--- config.mk ---
export PLATFORM = asap7
export DESIGN_NAME = cond_exec_unit
export DESIGN_NICKNAME = d
export VERILOG_FILES = /design/src/rtl/cond_pkg.sv /design/src/rtl/cond_exec_unit_eval.sv /design/src/rtl/cond_exec_unit.sv
export SDC_FILE = /design/constraint.sdc
export NUM_CORES = 1
export LEC_CHECK = 0
export BUFFER_PORTS_ARGS = -buffer_cell BUFx3_ASAP7_75t_R
export CORE_AREA = 1 1 8.7 8.9
export CORNER = WC
export CTS_BUF_LIST = BUFx8_ASAP7_75t_R
export CTS_CLUSTER_DIAMETER = 8
export CTS_CLUSTER_SIZE = 14
export DETAILED_ROUTE_END_ITERATION = 8
export DIE_AREA = 0 0 9.7 9.9
export GPL_ROUTABILITY_DRIVEN = 0
export PLACE_DENSITY = 0.79
export REMOVE_ABC_BUFFERS = 1
export SYNTH_ARGS = -nofsm -noshare
export SYNTH_HDL_FRONTEND = slang
export SYNTH_SLANG_ARGS = --single-unit
--- constraint.sdc ---
# times in ps, capacitances in fF
create_clock -name clk -period 1890 [get_ports clk]
set_clock_uncertainty 10 [all_clocks]
set_input_delay 567 -clock clk [delete_from_list [all_inputs] [get_ports clk]]
set_output_delay 567 -clock clk [all_outputs]
set_load 0.5 [all_outputs]
--- src/rtl/cond_pkg.sv ---
// Shared condition-code encodings and NZCV flag bit positions
// for the conditional-execute unit.
package cond_pkg;

  typedef enum logic [3:0] {
    EQ = 4'h0,
    NE = 4'h1,
    CS = 4'h2,
    CC = 4'h3,
    MI = 4'h4,
    PL = 4'h5,
    VS = 4'h6,
    VC = 4'h7,
    HI = 4'h8,
    LS = 4'h9,
    GE = 4'ha,
    LT = 4'hb,
    GT = 4'hc,
    LE = 4'hd,
    AL = 4'he,
    NV = 4'hf
  } cond_e;

  localparam int unsigned FN = 3;
  localparam int unsigned FZ = 2;
  localparam int unsigned FC = 1;
  localparam int unsigned FV = 0;

endpackage

--- src/rtl/cond_exec_unit_eval.sv ---
// Combinational evaluator: one 4-bit condition code against
// one set of {N,Z,C,V} flags.
module cond_eval
  import cond_pkg::*;
(
  input  logic [3:0] cond,
  input  logic [3:0] flags,
  output logic       pass
);

  logic n, z, c, v;

  assign n = flags[FN];
  assign z = flags[FZ];
  assign c = flags[FC];
  assign v = flags[FV];

  always_comb begin
    pass = 1'b0;
    unique case (cond_e'(cond))
      EQ: pass = z;
      NE: pass = ~z;
      CS: pass = c;
      CC: pass = ~c;
      MI: pass = n;
      PL: pass = ~n;
      VS: pass = v;
      VC: pass = ~v;
      HI: pass = c & ~z;
      LS: pass = ~c | z;
      GE: pass = (n == v);
      LT: pass = (n != v);
      GT: pass = ~z & (n == v);
      LE: pass = z | (n != v);
      AL: pass = 1'b1;
      NV: pass = 1'b0;
      default: pass = 1'b0;
    endcase
  end

endmodule

--- src/rtl/cond_exec_unit.sv ---
// Multi-lane conditional-execute unit: NZCV status register,
// per-lane condition evaluation, execute enables, squash counter.
module cond_exec_unit
  import cond_pkg::*;
#(
  parameter int NUM_LANES = 2,
  parameter int REG_OUT   = 1,
  parameter int BYPASS    = 1,
  parameter int CNT_W     = 16
) (
  input  logic                   clk,
  input  logic                   rst,
  input  logic                   sr_we,
  input  logic [3:0]             sr_din,
  input  logic                   stall,
  input  logic                   flush,
  input  logic                   cnt_clr,
  input  logic [NUM_LANES-1:0]   in_valid,
  input  logic [4*NUM_LANES-1:0] in_cond,
  output logic [NUM_LANES-1:0]   out_valid,
  output logic [NUM_LANES-1:0]   out_exec,
  output logic [3:0]             status,
  output logic [CNT_W-1:0]       squash_cnt
);

  localparam int IW = CNT_W + 3;
  localparam logic [IW-1:0] CMAX = {3'b000, {CNT_W{1'b1}}};

  logic [3:0]           flags;
  logic [NUM_LANES-1:0] pass;
  logic [NUM_LANES-1:0] accepted;
  logic [NUM_LANES-1:0] squashed;
  logic [IW-1:0]        inc;
  logic [IW-1:0]        sum;

  assign flags = ((BYPASS != 0) && sr_we) ? sr_din : status;

  for (genvar i = 0; i < NUM_LANES; i++) begin : g_lane
    cond_eval u_eval (
      .cond  (in_cond[4*i +: 4]),
      .flags (flags),
      .pass  (pass[i])
    );
  end

  assign accepted = in_valid & {NUM_LANES{~stall & ~flush}};
  assign squashed = accepted & ~pass;

  always_ff @(posedge clk or posedge rst) begin
    if (rst) begin
      status <= 4'b0000;
    end else if (sr_we) begin
      status <= sr_din;
    end
  end

  if (REG_OUT != 0) begin : g_reg
    always_ff @(posedge clk or posedge rst) begin
      if (rst) begin
        out_valid <= '0;
        out_exec  <= '0;
      end else if (flush) begin
        out_valid <= '0;
        out_exec  <= '0;
      end else if (!stall) begin
        out_valid <= in_valid;
        out_exec  <= in_valid & pass;
      end
    end
  end else begin : g_comb
    assign out_valid = in_valid & {NUM_LANES{~flush}};
    assign out_exec  = out_valid & pass;
  end

  // widened sum so count+inc can be compared against the ceiling
  always_comb begin
    inc = '0;
    for (int i = 0; i < NUM_LANES; i++) begin
      inc = inc + IW'(squashed[i]);
    end
    sum = IW'(squash_cnt) + inc;
  end

  always_ff @(posedge clk or posedge rst) begin
    if (rst) begin
      squash_cnt <= '0;
    end else if (cnt_clr) begin
      squash_cnt <= '0;
    end else if (sum > CMAX) begin
      squash_cnt <= {CNT_W{1'b1}};
    end else begin
      squash_cnt <= sum[CNT_W-1:0];
    end
  end

endmodule

Word-level counts from Yosys, hierarchy flattened
Index checks and enable logic that the tools add are counted.
{ "op_classes": {"magnitude_cmp": 1, "bitwise_logic": 15, "eq_ne": 33, "add_sub_neg": 2, "reduce_logical": 2, "muxes": 9} }
{ "ops": {"columns": ["cell", "n"], "rows": [
  ["4-bit equality test, second input constant", 16],
  ["4-bit by 3-bit equality test with 1-bit output, second input constant", 8],
  ["16-bit 2-to-1 mux", 2],
  ["1-bit one-hot mux with 16 select lines", 2],
  ["16-bit by 2-bit adder with 17-bit output", 1],
  ["17-bit by 16-bit greater-than comparator with 1-bit output, second input constant", 1],
  ["4-bit by 2-bit equality test with 1-bit output, second input constant", 4],
  ["4-bit by 1-bit equality test with 1-bit output, second input constant", 2],
  ["4-bit zero test", 2],
  ["2-bit 2-to-1 mux", 4],
  ["2-bit bitwise AND", 3],
  ["1-bit inverter", 6],
  ["4-bit 2-to-1 mux", 1],
  ["1-bit bitwise AND", 3],
  ["1-bit by 1-bit adder with 2-bit output", 1],
  ["2-bit by 1-bit inequality test with 1-bit output, second input constant", 1],
  ["2-bit inverter", 1],
  ["1-bit OR", 2],
  ["1-bit equality test", 1],
  ["1-bit inequality test", 1]
]} }
{ "word_totals": {"out_inout_bits": 24, "regBits": 24, "inputBits": 20, "word_cells": 66} }

Depth between registers and ports, before layout
Gate-level depths: netlist of the first run.
{ "logic_depth": {"depth_word": 11, "depth_mapped": 15, "mapped_depth_nobuf": 13} }

Modules after synthesis
A second synthesis of the first run with hierarchy kept.
{ "hier_totals": {"cells_unflattened": 205, "hier_area_um2": 26.390} }
{ "by_module_without_submodules": {"columns": ["mod", "area_each_um2", "cells_each", "instances", "seq_area_each_um2"], "rows": [
  ["cond_exec_unit", 19.216, 135, 1, 9.098],
  ["cond_eval", 3.587, 35, 2, 0.000]
]} }

Worst setup path after synthesis of the first run
Ideal clock, no wire load.
{ "synth_timing": {"path_type": "input port to flip-flop", "startpoint": "input sr_we", "endpoint": "register squash_cnt[10]", "setup_ps": 39.1, "arrival_time_ps": 1371.6, "required_ps": 1840.9, "path_buffers": 3, "stages": 15, "setup_slack_ps": 469.3, "path_cell_list": "BUFx2 -> BUFx2 -> NOR2x1 -> OA211x2 -> AO21x1 -> OR3x1 -> AO31x2 -> AOI211x1 -> FAx1 -> OR5x2 -> OR4x2 -> OR5x2 -> OR3x2 -> BUFx12f -> AOI21x1"} }
{ "synth_via": {"elab_chain_len": 11, "word_cells_on_any_way": 20, "cone_classes": "add/sub: 2; order compare: 1; eq/ne: 2; mux: 5; bitwise: 10"} }
{ "synth_rtl": {"columns": ["element", "line_no", "source"], "rows": [
  ["start, declared", "cond_exec_unit.sv:13", "input logic sr_we,"],
  ["4-bit 2-to-1 mux (*)", "cond_exec_unit.sv:36", "assign flags = ((BYPASS != 0) && sr_we) ? sr_din : status;"],
  ["1-bit inequality test, or another cell as far along", "cond_exec_unit_eval.sv:32, cond_exec_unit_eval.sv:34", null],
  ["1-bit OR, or another cell as far along", "cond_exec_unit_eval.sv:34", "LE: pass = z | (n != v);"],
  ["1-bit one-hot mux with 16 select lines", "cond_exec_unit_eval.sv:20", "unique case (cond_e'(cond))"],
  ["2-bit inverter (*)", "cond_exec_unit.sv:47", "assign squashed = accepted & ~pass;"],
  ["2-bit bitwise AND (*)", "cond_exec_unit.sv:47", null],
  ["1-bit by 1-bit adder with 2-bit output (*)", "cond_exec_unit.sv:79", "inc = inc + IW'(squashed[i]);"],
  ["16-bit by 2-bit adder with 17-bit output (*)", "cond_exec_unit.sv:81", "sum = IW'(squash_cnt) + inc;"],
  ["17-bit by 16-bit greater-than comparator with 1-bit output", "cond_exec_unit.sv:89", "end else if (sum > CMAX) begin"],
  ["16-bit 2-to-1 mux (*)", "cond_exec_unit.sv:89", null],
  ["16-bit 2-to-1 mux (*)", "cond_exec_unit.sv:87", "end else if (cnt_clr) begin"],
  ["end signal, assigned", "cond_exec_unit.sv:90", "squash_cnt <= {CNT_W{1'b1}};"],
  ["end signal, assigned", "cond_exec_unit.sv:92", "squash_cnt <= sum[CNT_W-1:0];"],
  ["end, declared", "cond_exec_unit.sv:23", "output logic [CNT_W-1:0] squash_cnt"]
]} }
Every way passes the cells marked *; elsewhere a longest branch is shown, timed or not.
A chain may end at the register's enable or synchronous reset.

Worst setup path in the final report of the first run
{ "layout_timing": {"startpoint": "input sr_we", "endpoint": "register squash_cnt[0]"} }
Same word-level chain as after synthesis.

==> impl_metrics.csv, run 1 <==
group,metric,value,unit
critical_path,crit_type,"in -> reg",
clock_network,cts.clk_slew.worst_paths,24,ps
job,drv_cap,0,
floorplan,io_pins,44,
placed_design,hpwl,372.2,um
route,wl,451,um
route,drcViolationCount,0,
power,power.density,751.8,nW/um2
clock_network,clk_path_buf_depth,2,
route,firstDrtPassIters,2,
placed_design,io_buffers,43,
synthesis,yosys_warnings,1,
route,viasPerCell,6.025,
power,leakagePower,366.6,nW
power,pwr-share-comb,0.282,
floorplan,fp.dieArea,96.03,um2
clock_network,numCtsBuffers,3,
cells_and_area,area_growth,24.86,%
clock_network,holdBufCountCts,0,
cells_and_area,antenna_cells,0,
floorplan,rows,28,
route,drt_iter0_markers,27,
synthesis,synth-main-ff-cell,"DFFASRHQNx1",
power,power_frac_seq,0.331,
sta,drv_slew,0,
critical_path,cp.required,1911,ps
synthesis,synth_common_cells,"42 x INVx1, 24 x DFFASRHQNx1, 13 x AOI21x1",
status,status,"finished, final reports clean",
sta,period_needed,1335,ps
grt,grt_pass1_vias,1750,
power,pwr-share-clk,0.387,
synthesis,synth_seq_cells,24,
sta,worstMarginPinSlew,160.0,ps
critical_path,crit_arrival,1356,ps
route,drtAntennaViolNets,0,
critical_path,end_kind,"flip-flop",
clock_network,cts.sinks,24,
synthesis,yosys.area.top_type,"DFFASRHQNx1",
sta,hold_ws,72.09,ps
synthesis,synth_top_area_share,0.3574,
cells_and_area,nNetsFinal,281,
critical_path,reg2reg_depth,12,
power,ir_worst_vdd,0.0003332,V
grt,grt_overflow,0,
cells_and_area,drive_gt1_frac,0.3707,
route,num_vias,1898,
floorplan,core-area,57.97,um2
critical_path,critPathLaunchType,"primary input",
sta,setup_viol,0,
synthesis,syn_area,25.46,um2
synthesis,ys_seq_area_frac,0.3574,
hold_path,hp-start,"out_valid[0]",
sta,period_share,0.7062,
floorplan,initial_core_util,0.4391,
placed_design,placed_area,31.08,um2
clock_network,cts_setup_buffers,0,
critical_path,worstPathMaxFanout,18,
clock_network,cts_tree,"done",
critical_path,crit_path_start,"sr_we",
sta,clock.fmax,749.2,MHz
route,post_drt_wl_per_cell,1.432,um
power,switching_share,0.2989,
clock_network,cts.repair.resized,0,
sta,finalHoldViolations,0,
hold_path,hp-class,"reg -> reg",
grt,grt_usage,0.05810,
synthesis,async_reset_ff_frac,1.000,
sta,setup_tns,0,ps
critical_path,timing.rr.start,"status[0]",
synthesis,yosysMostFrequentCell,"INVx1",
clock_network,clk_latency,65,ps
synthesis,yosys-top-cells-area,"DFFASRHQNx1 36%, XNOR2x2 7.6%, INVx1 7.2%, AOI21x1 6.0%, OAI21x1 3.7%",
sta,rsz0062_at_grt,"false",
cells_and_area,postLayoutCellArea,31.78,um2
power,p_int,0.01639,mW
grt,grt_pass1_wl,751,um
synthesis,ys_types,34,
hold_path,holdPathStages,1,
clock_network,ctsHtreeMaxLevel,1,
floorplan,die_x,9.700,um
synthesis,syn_inst,197,
sta,slew-limit-headroom,0.5000,
power,p_switching,0.007143,mW
clock_network,cts_root_buf,"BUFx8",
floorplan,die_y,9.900,um
grt,grt_start_max_net_pins,25,
synthesis,avgSynthCellArea,0.1292,um2
-- critical path, stage by stage --
cell and delay, ps:
BUFx3 47, NOR2x1 29, OA211x2 59, AO21x1 40, OR3x1 50, AO31x2 34, AOI211x1 34, FAx1 60
OR5x2 107, OR4x2 86, OR5x2 105, OR3x2 103, AOI21x1 31
-- path summary, 6_finish.rpt --
check / to / slack, ps
max: squash_cnt[0] / 555
min: out_valid[0] / 72
max in group asynchronous: out_valid[0] / 1281
min reg2reg: out_valid[0] / 72
min in group asynchronous: squash_cnt[12] / 549
max reg2reg: squash_cnt[0] / 963
-- kinds of logic (layout without fill, tap and decap cells) --
family / after synthesis / after routing / synth area share
and+or+nand+nor: 66 / 66 / 0.2457
buffers and inverters: 51 / 90 / 0.1054
AOI/OAI and AO/OA: 41 / 41 / 0.1999
DFF: 24 / 24 / 0.3574
xor gates and xnor gates: 13 / 13 / 0.08190
adders and majority gates: 1 / 1 / 0.008018
other: 1 / 24 / 0.001718
-- flip-flops by register name (all words and copies together) (netlist names) --
| signal | flops |
|---|---|
| out_exec | 2 |
| status | 4 |
| squash_cnt | 16 |
| out_valid | 2 |
-- power by group through the flow --
stage | sequential [mW] | clock (mW) | combinational (mW)
global placement | 0.00809 | 0 | 0.00668
detailed placement | 0.00810 | 0 | 0.00674
CTS | 0.00792 | 0.00933 | 0.00676
finish | 0.00792 | 0.00924 | 0.00674
global route | 0.00795 | 0.00965 | 0.00709
floorplan | 0.00804 | 0 | 0.00435
-- layout by cell type, fill, tap and decap left out, types with 2 or more instances in the layout --
cell type | Yosys | final
AND2x2 | 10 | 10
AND3x1 | 8 | 8
AO21x1 | 4 | 4
AOI21x1 | 13 | 13
BUFx3 | 0 | 43
BUFx8 | 0 | 4
DFFASRHQNx1 | 24 | 24
INVx1 | 42 | 42
NAND2x1 | 10 | 10
NOR2x1 | 7 | 7
NOR3x1 | 3 | 3
OA211x2 | 7 | 7
OA21x2 | 2 | 2
OAI21x1 | 8 | 8
OR2x2 | 7 | 7
OR3x1 | 10 | 10
OR4x1 | 4 | 4
OR5x2 | 2 | 2
TIEHIx1 | 1 | 24
XNOR2x2 | 12 | 12
-- metrics by stage --
| step | power (mW) | std cells | utilization | setup slack, ps |
|---|---|---|---|---|
| after floorplan | 0.01240 | 211 | - | 557.6 |
| after global placement | 0.01476 | 311 | 0.5362 | 494.8 |
| after detailed placement | 0.01483 | 311 | 0.5362 | 486.6 |
| after CTS | 0.02401 | 315 | 0.5483 | 558.2 |
| after global routing | 0.02469 | 315 | 0.5483 | 536.8 |
| final | 0.02390 | 315 | 0.5483 | 555.3 |
-- layout make-up --
type / instances / area, um2
Sequential cell: 24 / 9.098
Clock buffer: 4 / 0.6998
Tie cell: 24 / 1.050
Tap cell: 56 / 1.633
Multi-Input combinational cell: 121 / 13.63
Timing Repair Buffer: 44 / 3.835
Inverter: 42 / 1.837
Fill cell: 315 / 26.19
-- per-layer routing --
| metal | track usage | wire length [um] | share of wire |
|---|---|---|---|
| M7 | 0 | 0 | 0 |
| M6 | 0 | 0 | 0 |
| M5 | 0.03430 | 36 | 0.080 |
| M4 | 0.009921 | 30 | 0.067 |
| M3 | 0.1168 | 220 | 0.49 |
| M2 | 0.1233 | 163 | 0.36 |
(Power assumes the default switching activity.)
==> inputs of run 2 (changes only) <==
--- a/config.mk
+++ b/config.mk
@@ -5,16 +5,17 @@
 export SDC_FILE = /design/constraint.sdc
 export NUM_CORES = 1
 export LEC_CHECK = 0
+export ABC_AREA = 1
 export BUFFER_PORTS_ARGS = -buffer_cell BUFx3_ASAP7_75t_R
-export CORE_AREA = 1 1 8.7 8.9
+export CORE_AREA = 1 1 9.1 9.3
 export CORNER = WC
 export CTS_BUF_LIST = BUFx8_ASAP7_75t_R
 export CTS_CLUSTER_DIAMETER = 8
 export CTS_CLUSTER_SIZE = 14
 export DETAILED_ROUTE_END_ITERATION = 8
-export DIE_AREA = 0 0 9.7 9.9
+export DIE_AREA = 0 0 10.1 10.3
 export GPL_ROUTABILITY_DRIVEN = 0
-export PLACE_DENSITY = 0.79
+export PLACE_DENSITY = 0.8
 export REMOVE_ABC_BUFFERS = 1
 export SYNTH_ARGS = -nofsm -noshare
 export SYNTH_HDL_FRONTEND = slang
==> constraint.sdc (replaced) <==
# times in ps, capacitances in fF
create_clock -name clk -period 1360 [get_ports clk]
set_clock_uncertainty 10 [all_clocks]
set_input_delay 408 -clock clk [delete_from_list [all_inputs] [get_ports clk]]
set_output_delay 408 -clock clk [all_outputs]
set_load 0.5 [all_outputs]
==> run 2 against run 1 <==
Design area increased by 11%. Worst hold slack improved by 1.8 ps. Global-route usage increased by 0.54 points. Die area increased by 8.3%.
==> impl_metrics.csv, run 2 <==
group,metric,value,unit
status,status,"finished, final reports clean",
cells_and_area,area_growth,22.81,%
route,firstDrtPassIters,2,
synthesis,yosys-top-cells-area,"DFFASRHQNx1 32%, OAI21x1 11%, NOR2x1 10%, AOI21x1 9.3%, NAND2x1 8.8%",
synthesis,synth_top_area_share,0.3163,
cells_and_area,drive_gt1_frac,0.2685,
clock_network,clk_latency,65,ps
route,drt_iter0_markers,18,
sta,finalHoldViolations,0,
clock_network,numCtsBuffers,3,
cells_and_area,fillers,361,
clock_network,cts.sinks,24,
route,num_vias,2069,
floorplan,initial_core_util,0.4414,
route,drtAntennaViolNets,0,
critical_path,reg2reg_depth,18,
clock_network,clk_path_buf_depth,2,
route,wl_m2,197,um
floorplan,io_pins,44,
critical_path,crit_arrival,1156,ps
cells_and_area,mostFrequentLayoutCells,"43 x BUFx3, 37 x INVx1, 34 x NOR2x1",
route,dr_wl_m3,232,um
synthesis,syn_area,28.77,um2
sta,slew-limit-headroom,0.3660,
synthesis,synth_seq_cells,24,
critical_path,r2r-end,"squash_cnt[7]",
sta,clock.fmax,898.1,MHz
route,wl,506,um
power,ir_worst_vdd,0.0003591,V
route,viasPerCell,5.779,
cells_and_area,largestRegisters,"squash_cnt (16), status (4)",
synthesis,synth_common_cells,"37 x INVx1, 34 x NOR2x1, 29 x NAND2x1",
synthesis,ys_seq_area_frac,0.3163,
clock_network,cts_root_buf,"BUFx8",
synthesis,yosys_warnings,1,
synthesis,yosysMostFrequentCell,"INVx1",
sta,setup_viol,0,
sta,rsz0062_at_grt,"false",
critical_path,crit_path_cell_trace,"BUFx3, NOR2x1, INVx1, NAND2x1, NAND2x1, AND2x2, OAI21x1, AOI21x1, NOR2x1, AND2x4, FAx1, NOR2x1, NAND2x1, NOR2x1, AND2x4, NAND2x2, NOR2x2, NAND2x1, AOI21x1",
synthesis,avgSynthCellArea,0.1240,um2
route,post_drt_wl_per_cell,1.413,um
critical_path,timing.rr.start,"status[1]",
floorplan,die_x,10.10,um
hold_path,hp-start,"squash_cnt[15]",
grt,grt_start_max_net_pins,25,
clock_network,cts.repair.resized,0,
cells_and_area,layout.cells.non_filler,358,
cells_and_area,antenna_cells,0,
grt,grt_usage,0.06346,
synthesis,yosys.area.top_type,"DFFASRHQNx1",
synthesis,syn_inst,232,
hold_path,min_delay_worst_endpoint,"squash_cnt[15]",
critical_path,cp.required,1403,ps
critical_path,critical_path.max_stage_delay,103,ps
placed_design,hpwl,431.5,um
grt,grt_pass1_wl,880,um
clock_network,holdBufCountCts,0,
power,power.density,959.1,nW/um2
cells_and_area,largest_register_ffs,16,
floorplan,rows,30,
clock_network,cts_tree,"done",
cells_and_area,mostFrequentLayoutCell,"BUFx3",
floorplan,die_y,10.30,um
hold_path,hp-class,"reg -> reg",
synthesis,synth-main-ff-cell,"DFFASRHQNx1",
critical_path,crit_path_start,"sr_we",
critical_path,crit_type,"in -> reg",
critical_path,critPathLaunchType,"primary input",
sta,worstMarginPinSlew,202.9,ps
critical_path,worstPathMaxFanout,15,
synthesis,ys_types,28,
job,drv_cap,0,
placed_design,dp_cells,354,
critical_path,reg2reg_slack,549,ps
critical_path,end_kind,"flip-flop",
grt,grt_overflow,0,
sta,period_share,0.8187,
clock_network,cts.clk_slew.worst_paths,26,ps
clock_network,cts_setup_buffers,0,
critical_path,slowest_stage,"NAND2x1",
placed_design,io_buffers,43,
cells_and_area,nNetsFinal,320,
route,drcViolationCount,0,
sta,drv_slew,0,
power,leakagePower,396.2,nW
sta,period_needed,1113,ps
floorplan,fp.dieArea,104.0,um2
route,wl_m4,53,um
hold_path,holdPathStages,1,
cells_and_area,largest_register,"squash_cnt",
clock_network,ctsHtreeMaxLevel,1,
synthesis,async_reset_ff_frac,1.000,
sta,setup_tns,0,ps
grt,grt_pass1_vias,1991,
floorplan,core-area,65.17,um2
-- run 2: logic make-up (layout without fill, tap and decap cells) --
family / Yosys count / in the layout / synth area share
DFF: 24 / 24 / 0.3163
other: 1 / 24 / 0.001521
adders and majority gates: 1 / 1 / 0.007096
xor gates and xnor gates: 10 / 10 / 0.05575
AOI/OAI and AO/OA: 56 / 56 / 0.2230
and+or+nand+nor: 94 / 94 / 0.3102
buffers and inverters: 46 / 89 / 0.08616
-- run 2: worst max-delay path, delay by kind of cell --
kind                     cells  cell delay (ps)
AND/OR/NAND/NOR             13              528
buffers and inverters        2               79
adder cells (fa/ha/maj)      1               50
AO/OA/AOI/OAI                3               85
-- run 2: power breakdown --
part | internal, mW | switching (mW) | total (mW)
combinational | 0.00444 | 0.00698 | 0.0118
sequential | 0.0104 | 0.000345 | 0.0108
clock | 0.00613 | 0.00514 | 0.0113
total | 0.0210 | 0.0125 | 0.0339
-- run 2: worst max-delay path by stage --
| stage | end | slack, ps | cells past startpoint |
|---|---|---|---|
| 4_1_cts | squash_cnt[7] | 248 | 19 |
| 3_5_place_dp | squash_cnt[7] | 175 | 19 |
| 6_report | squash_cnt[7] | 247 | 19 |
| 2_1_floorplan | squash_cnt[10] | 304 | 18 |
| 3_3_place_gp | squash_cnt[7] | 186 | 19 |
| 5_1_grt | squash_cnt[7] | 214 | 19 |
-- run 2: per-layer routing --
metal,global-route usage,part of all wire,vias up
M2,0.1531,0.39,1115
M5,0.02185,0.043,0
M6,0,0,0
M7,0,0,-
M1,-,-,828
M4,0.02030,0.10,24
M3,0.1164,0.46,102
-- run 2: layout make-up --
| type | instances | area, um2 | share of cell area |
|---|---|---|---|
| Clock buffer | 3 | 0.5249 | 0.01486 |
| Inverter | 41 | 1.852 | 0.05241 |
| Multi-Input combinational cell | 161 | 17.15 | 0.4853 |
| Timing Repair Buffer | 44 | 3.835 | 0.1085 |
| Tie cell | 24 | 1.050 | 0.02972 |
| Sequential cell | 24 | 9.098 | 0.2575 |
| Clock inverter | 1 | 0.07290 | 0.002064 |
| Tap cell | 60 | 1.750 | 0.04953 |
-- run 2: through the flow --
step                hold slack (ps)    util  total power [mW]  worst slack, ps  instance area [um2]
global route                  77.84  0.5421           0.03509            213.6                35.33
global placement              74.71  0.5329           0.02279            186.3                34.73
finish                        73.92  0.5421           0.03388            246.5                35.33
floorplan                     69.98       -           0.01926            303.6                29.15
CTS                           75.19  0.5421           0.03392            247.9                35.33
detailed placement            75.30  0.5329           0.02285            175.1                34.73
==> inputs of run 3 (changes only) <==
--- a/config.mk
+++ b/config.mk
@@ -15,7 +15,7 @@
 export DETAILED_ROUTE_END_ITERATION = 8
 export DIE_AREA = 0 0 10.1 10.3
 export GPL_ROUTABILITY_DRIVEN = 0
-export PLACE_DENSITY = 0.8
+export PLACE_DENSITY = 0.82
 export REMOVE_ABC_BUFFERS = 1
 export SYNTH_ARGS = -nofsm -noshare
 export SYNTH_HDL_FRONTEND = slang
==> constraint.sdc (replaced) <==
# times in ps, capacitances in fF
create_clock -name clk -period 940 [get_ports clk]
set_clock_uncertainty 10 [all_clocks]
set_input_delay 282 -clock clk [delete_from_list [all_inputs] [get_ports clk]]
set_output_delay 282 -clock clk [all_outputs]
set_load 0.5 [all_outputs]
==> run 3 against run 2 <==
Total power grew 50%. Clock-buffer cell count is the same. Register-to-register slack lost 330 ps. Die area is the same. First-iteration DRC count grew to 3.4 times the previous value. Non-clock buffer count grew 23. Worst hold slack lost 0.33 ps. Clock power grew 50%. Sequential cell count is the same. Critical path type unchanged. Largest cell class unchanged. Highest routed layer unchanged.
==> impl_metrics.csv, run 3 (synthesis gave the netlist of run 2 again) <==
group,metric,value,unit
status,status,"finished, final reports clean",
critical_path,reg2reg_depth,18,
floorplan,die_y,10.30,um
hold_path,holdPathStages,1,
sta,slew-limit-headroom,0.4845,
cells_and_area,drive_gt1_frac,0.3209,
clock_network,cts.repair.resized,0,
sta,finalHoldViolations,0,
hold_path,hp-class,"reg -> reg",
floorplan,core-area,65.17,um2
route,post_drt_wl_per_cell,1.399,um
grt,grt_pass1_vias,2124,
critical_path,critPathLaunchType,"primary input",
cells_and_area,largest_register,"squash_cnt",
power,ir_worst_vdd,0.0007764,V
placed_design,io_buffers,43,
grt,m4_usage,0.01752,
floorplan,io_pins,44,
cells_and_area,antenna_cells,0,
job,drv_cap,0,
sta,clock.fmax,1141,MHz
clock_network,cts_setup_buffers,0,
route,firstDrtPassIters,3,
sta,period_needed,876.4,ps
sta,period_share,0.9324,
route,num_vias,2204,
placed_design,hpwl,440.4,um
grt,grt_usage,0.06701,
route,drt_iter0_markers,62,
cells_and_area,mostFrequentLayoutCell,"BUFx3",
cells_and_area,nNetsFinal,343,
power,power.total,0.05097,mW
placed_design,placed_area,36.64,um2
grt,grt_start_max_net_pins,25,
clock_network,cts.sinks,24,
route,drtAntennaViolNets,0,
grt,m3_usage,0.1308,
clock_network,ctsHtreeMaxLevel,1,
power,power.density,1369,nW/um2
critical_path,cp.required,964,ps
cells_and_area,area_growth,29.45,%
grt,grt_busiest_layer,"M2",
grt,grt_use_m2,0.1540,
sta,setup_tns,0,ps
clock_network,cts_root_buf,"BUFx8",
sta,setup_ws,63.57,ps
sta,hold_ws,73.59,ps
cells_and_area,largest_register_ffs,16,
placed_design,dpl_worst_slack,-11.73,ps
sta,worstMarginPinSlew,165.0,ps
power,leakagePower,437.0,nW
floorplan,initial_core_util,0.4414,
critical_path,crit_type,"in -> reg",
cells_and_area,postLayoutCellArea,37.24,um2
route,wl_m2,203,um
cells_and_area,mostFrequentLayoutCells,"44 x BUFx3, 37 x INVx1, 34 x NOR2x1",
floorplan,fp.dieArea,104.0,um2
sta,rsz0062_at_grt,"false",
clock_network,holdBufCountCts,0,
critical_path,crit_arrival,901,ps
route,dr_wl_m3,257,um
clock_network,clk_path_buf_depth,2,
route,wl_m4,47,um
clock_network,numCtsBuffers,3,
route,drcViolationCount,0,
floorplan,rows,30,
grt,grt_pass1_wl,922,um
clock_network,cts.clk_slew.worst_paths,26,ps
route,wl,533,um
clock_network,clk_latency,66,ps
sta,setup_viol,0,
clock_network,cts_tree,"done",
floorplan,die_x,10.10,um
route,viasPerCell,5.785,
critical_path,end_kind,"flip-flop",
cells_and_area,largestRegisters,"squash_cnt (16), status (4)",
grt,grt_overflow,0,
critical_path,worstPathMaxFanout,13,
sta,drv_slew,0,
-- run 3: cell count changes in the layout (fill, tap and decap cells not counted), sizes merged --
| cell | previous run | this run |
|---|---|---|
| BUF | 47 | 70 |
-- run 3: worst paths after layout --
kind	startpoint	endpoint	slack, ps
max	sr_we	squash_cnt[7]	64
min	squash_cnt[15]	squash_cnt[15]	74
max reg2reg	status[3]	squash_cnt[7]	217
min reg2reg	squash_cnt[15]	squash_cnt[15]	74
max in group asynchronous	rst	squash_cnt[1]	616
min in group asynchronous	rst	squash_cnt[12]	266
-- run 3: layout make-up --
class	instances	area (um2)
Fill cell	342	27.94
Multi-Input combinational cell	161	17.15
Sequential cell	24	9.098
Timing Repair Buffer	67	5.745
Inverter	41	1.852
Tap cell	60	1.750
Tie cell	24	1.050
Clock buffer	3	0.5249
Clock inverter	1	0.07290
-- run 3: metrics by stage --
step	utilization	cells
6_report	0.5714	381
5_1_grt	0.5714	381
4_1_cts	0.5714	381
3_5_place_dp	0.5622	377
3_3_place_gp	0.5622	377
2_1_floorplan	-	250
-- run 3: report_power, final --
part / switching, mW / internal [mW]
registers: 0.000470 / 0.0151
logic: 0.0105 / 0.00763
clock network: 0.00798 / 0.00888
total: 0.0189 / 0.0316
-- run 3: worst max-delay path, cell delays in order --
cell	delay, ps
BUFx3	43
AND2x2	51
NOR2x2	20
BUFx6f	32
INVx2	17
AND2x2	33
OAI21x1	15
NAND2x1	25
NOR3x1	31
AND2x4	35
FAx1	46
NOR2x1	41
NAND2x1	31
NOR2x1	28
BUFx6f	33
NAND2x1	20
NOR2x1	27
NAND2x1	23
XOR2x2	45
AOI21x1	17
-- run 3: layer usage --
layer,share of wire,vias to the layer above
M2,0.38,1178
M3,0.48,127
M5,0.043,0
M7,0,-
M6,0,0
M4,0.088,25
M1,-,874
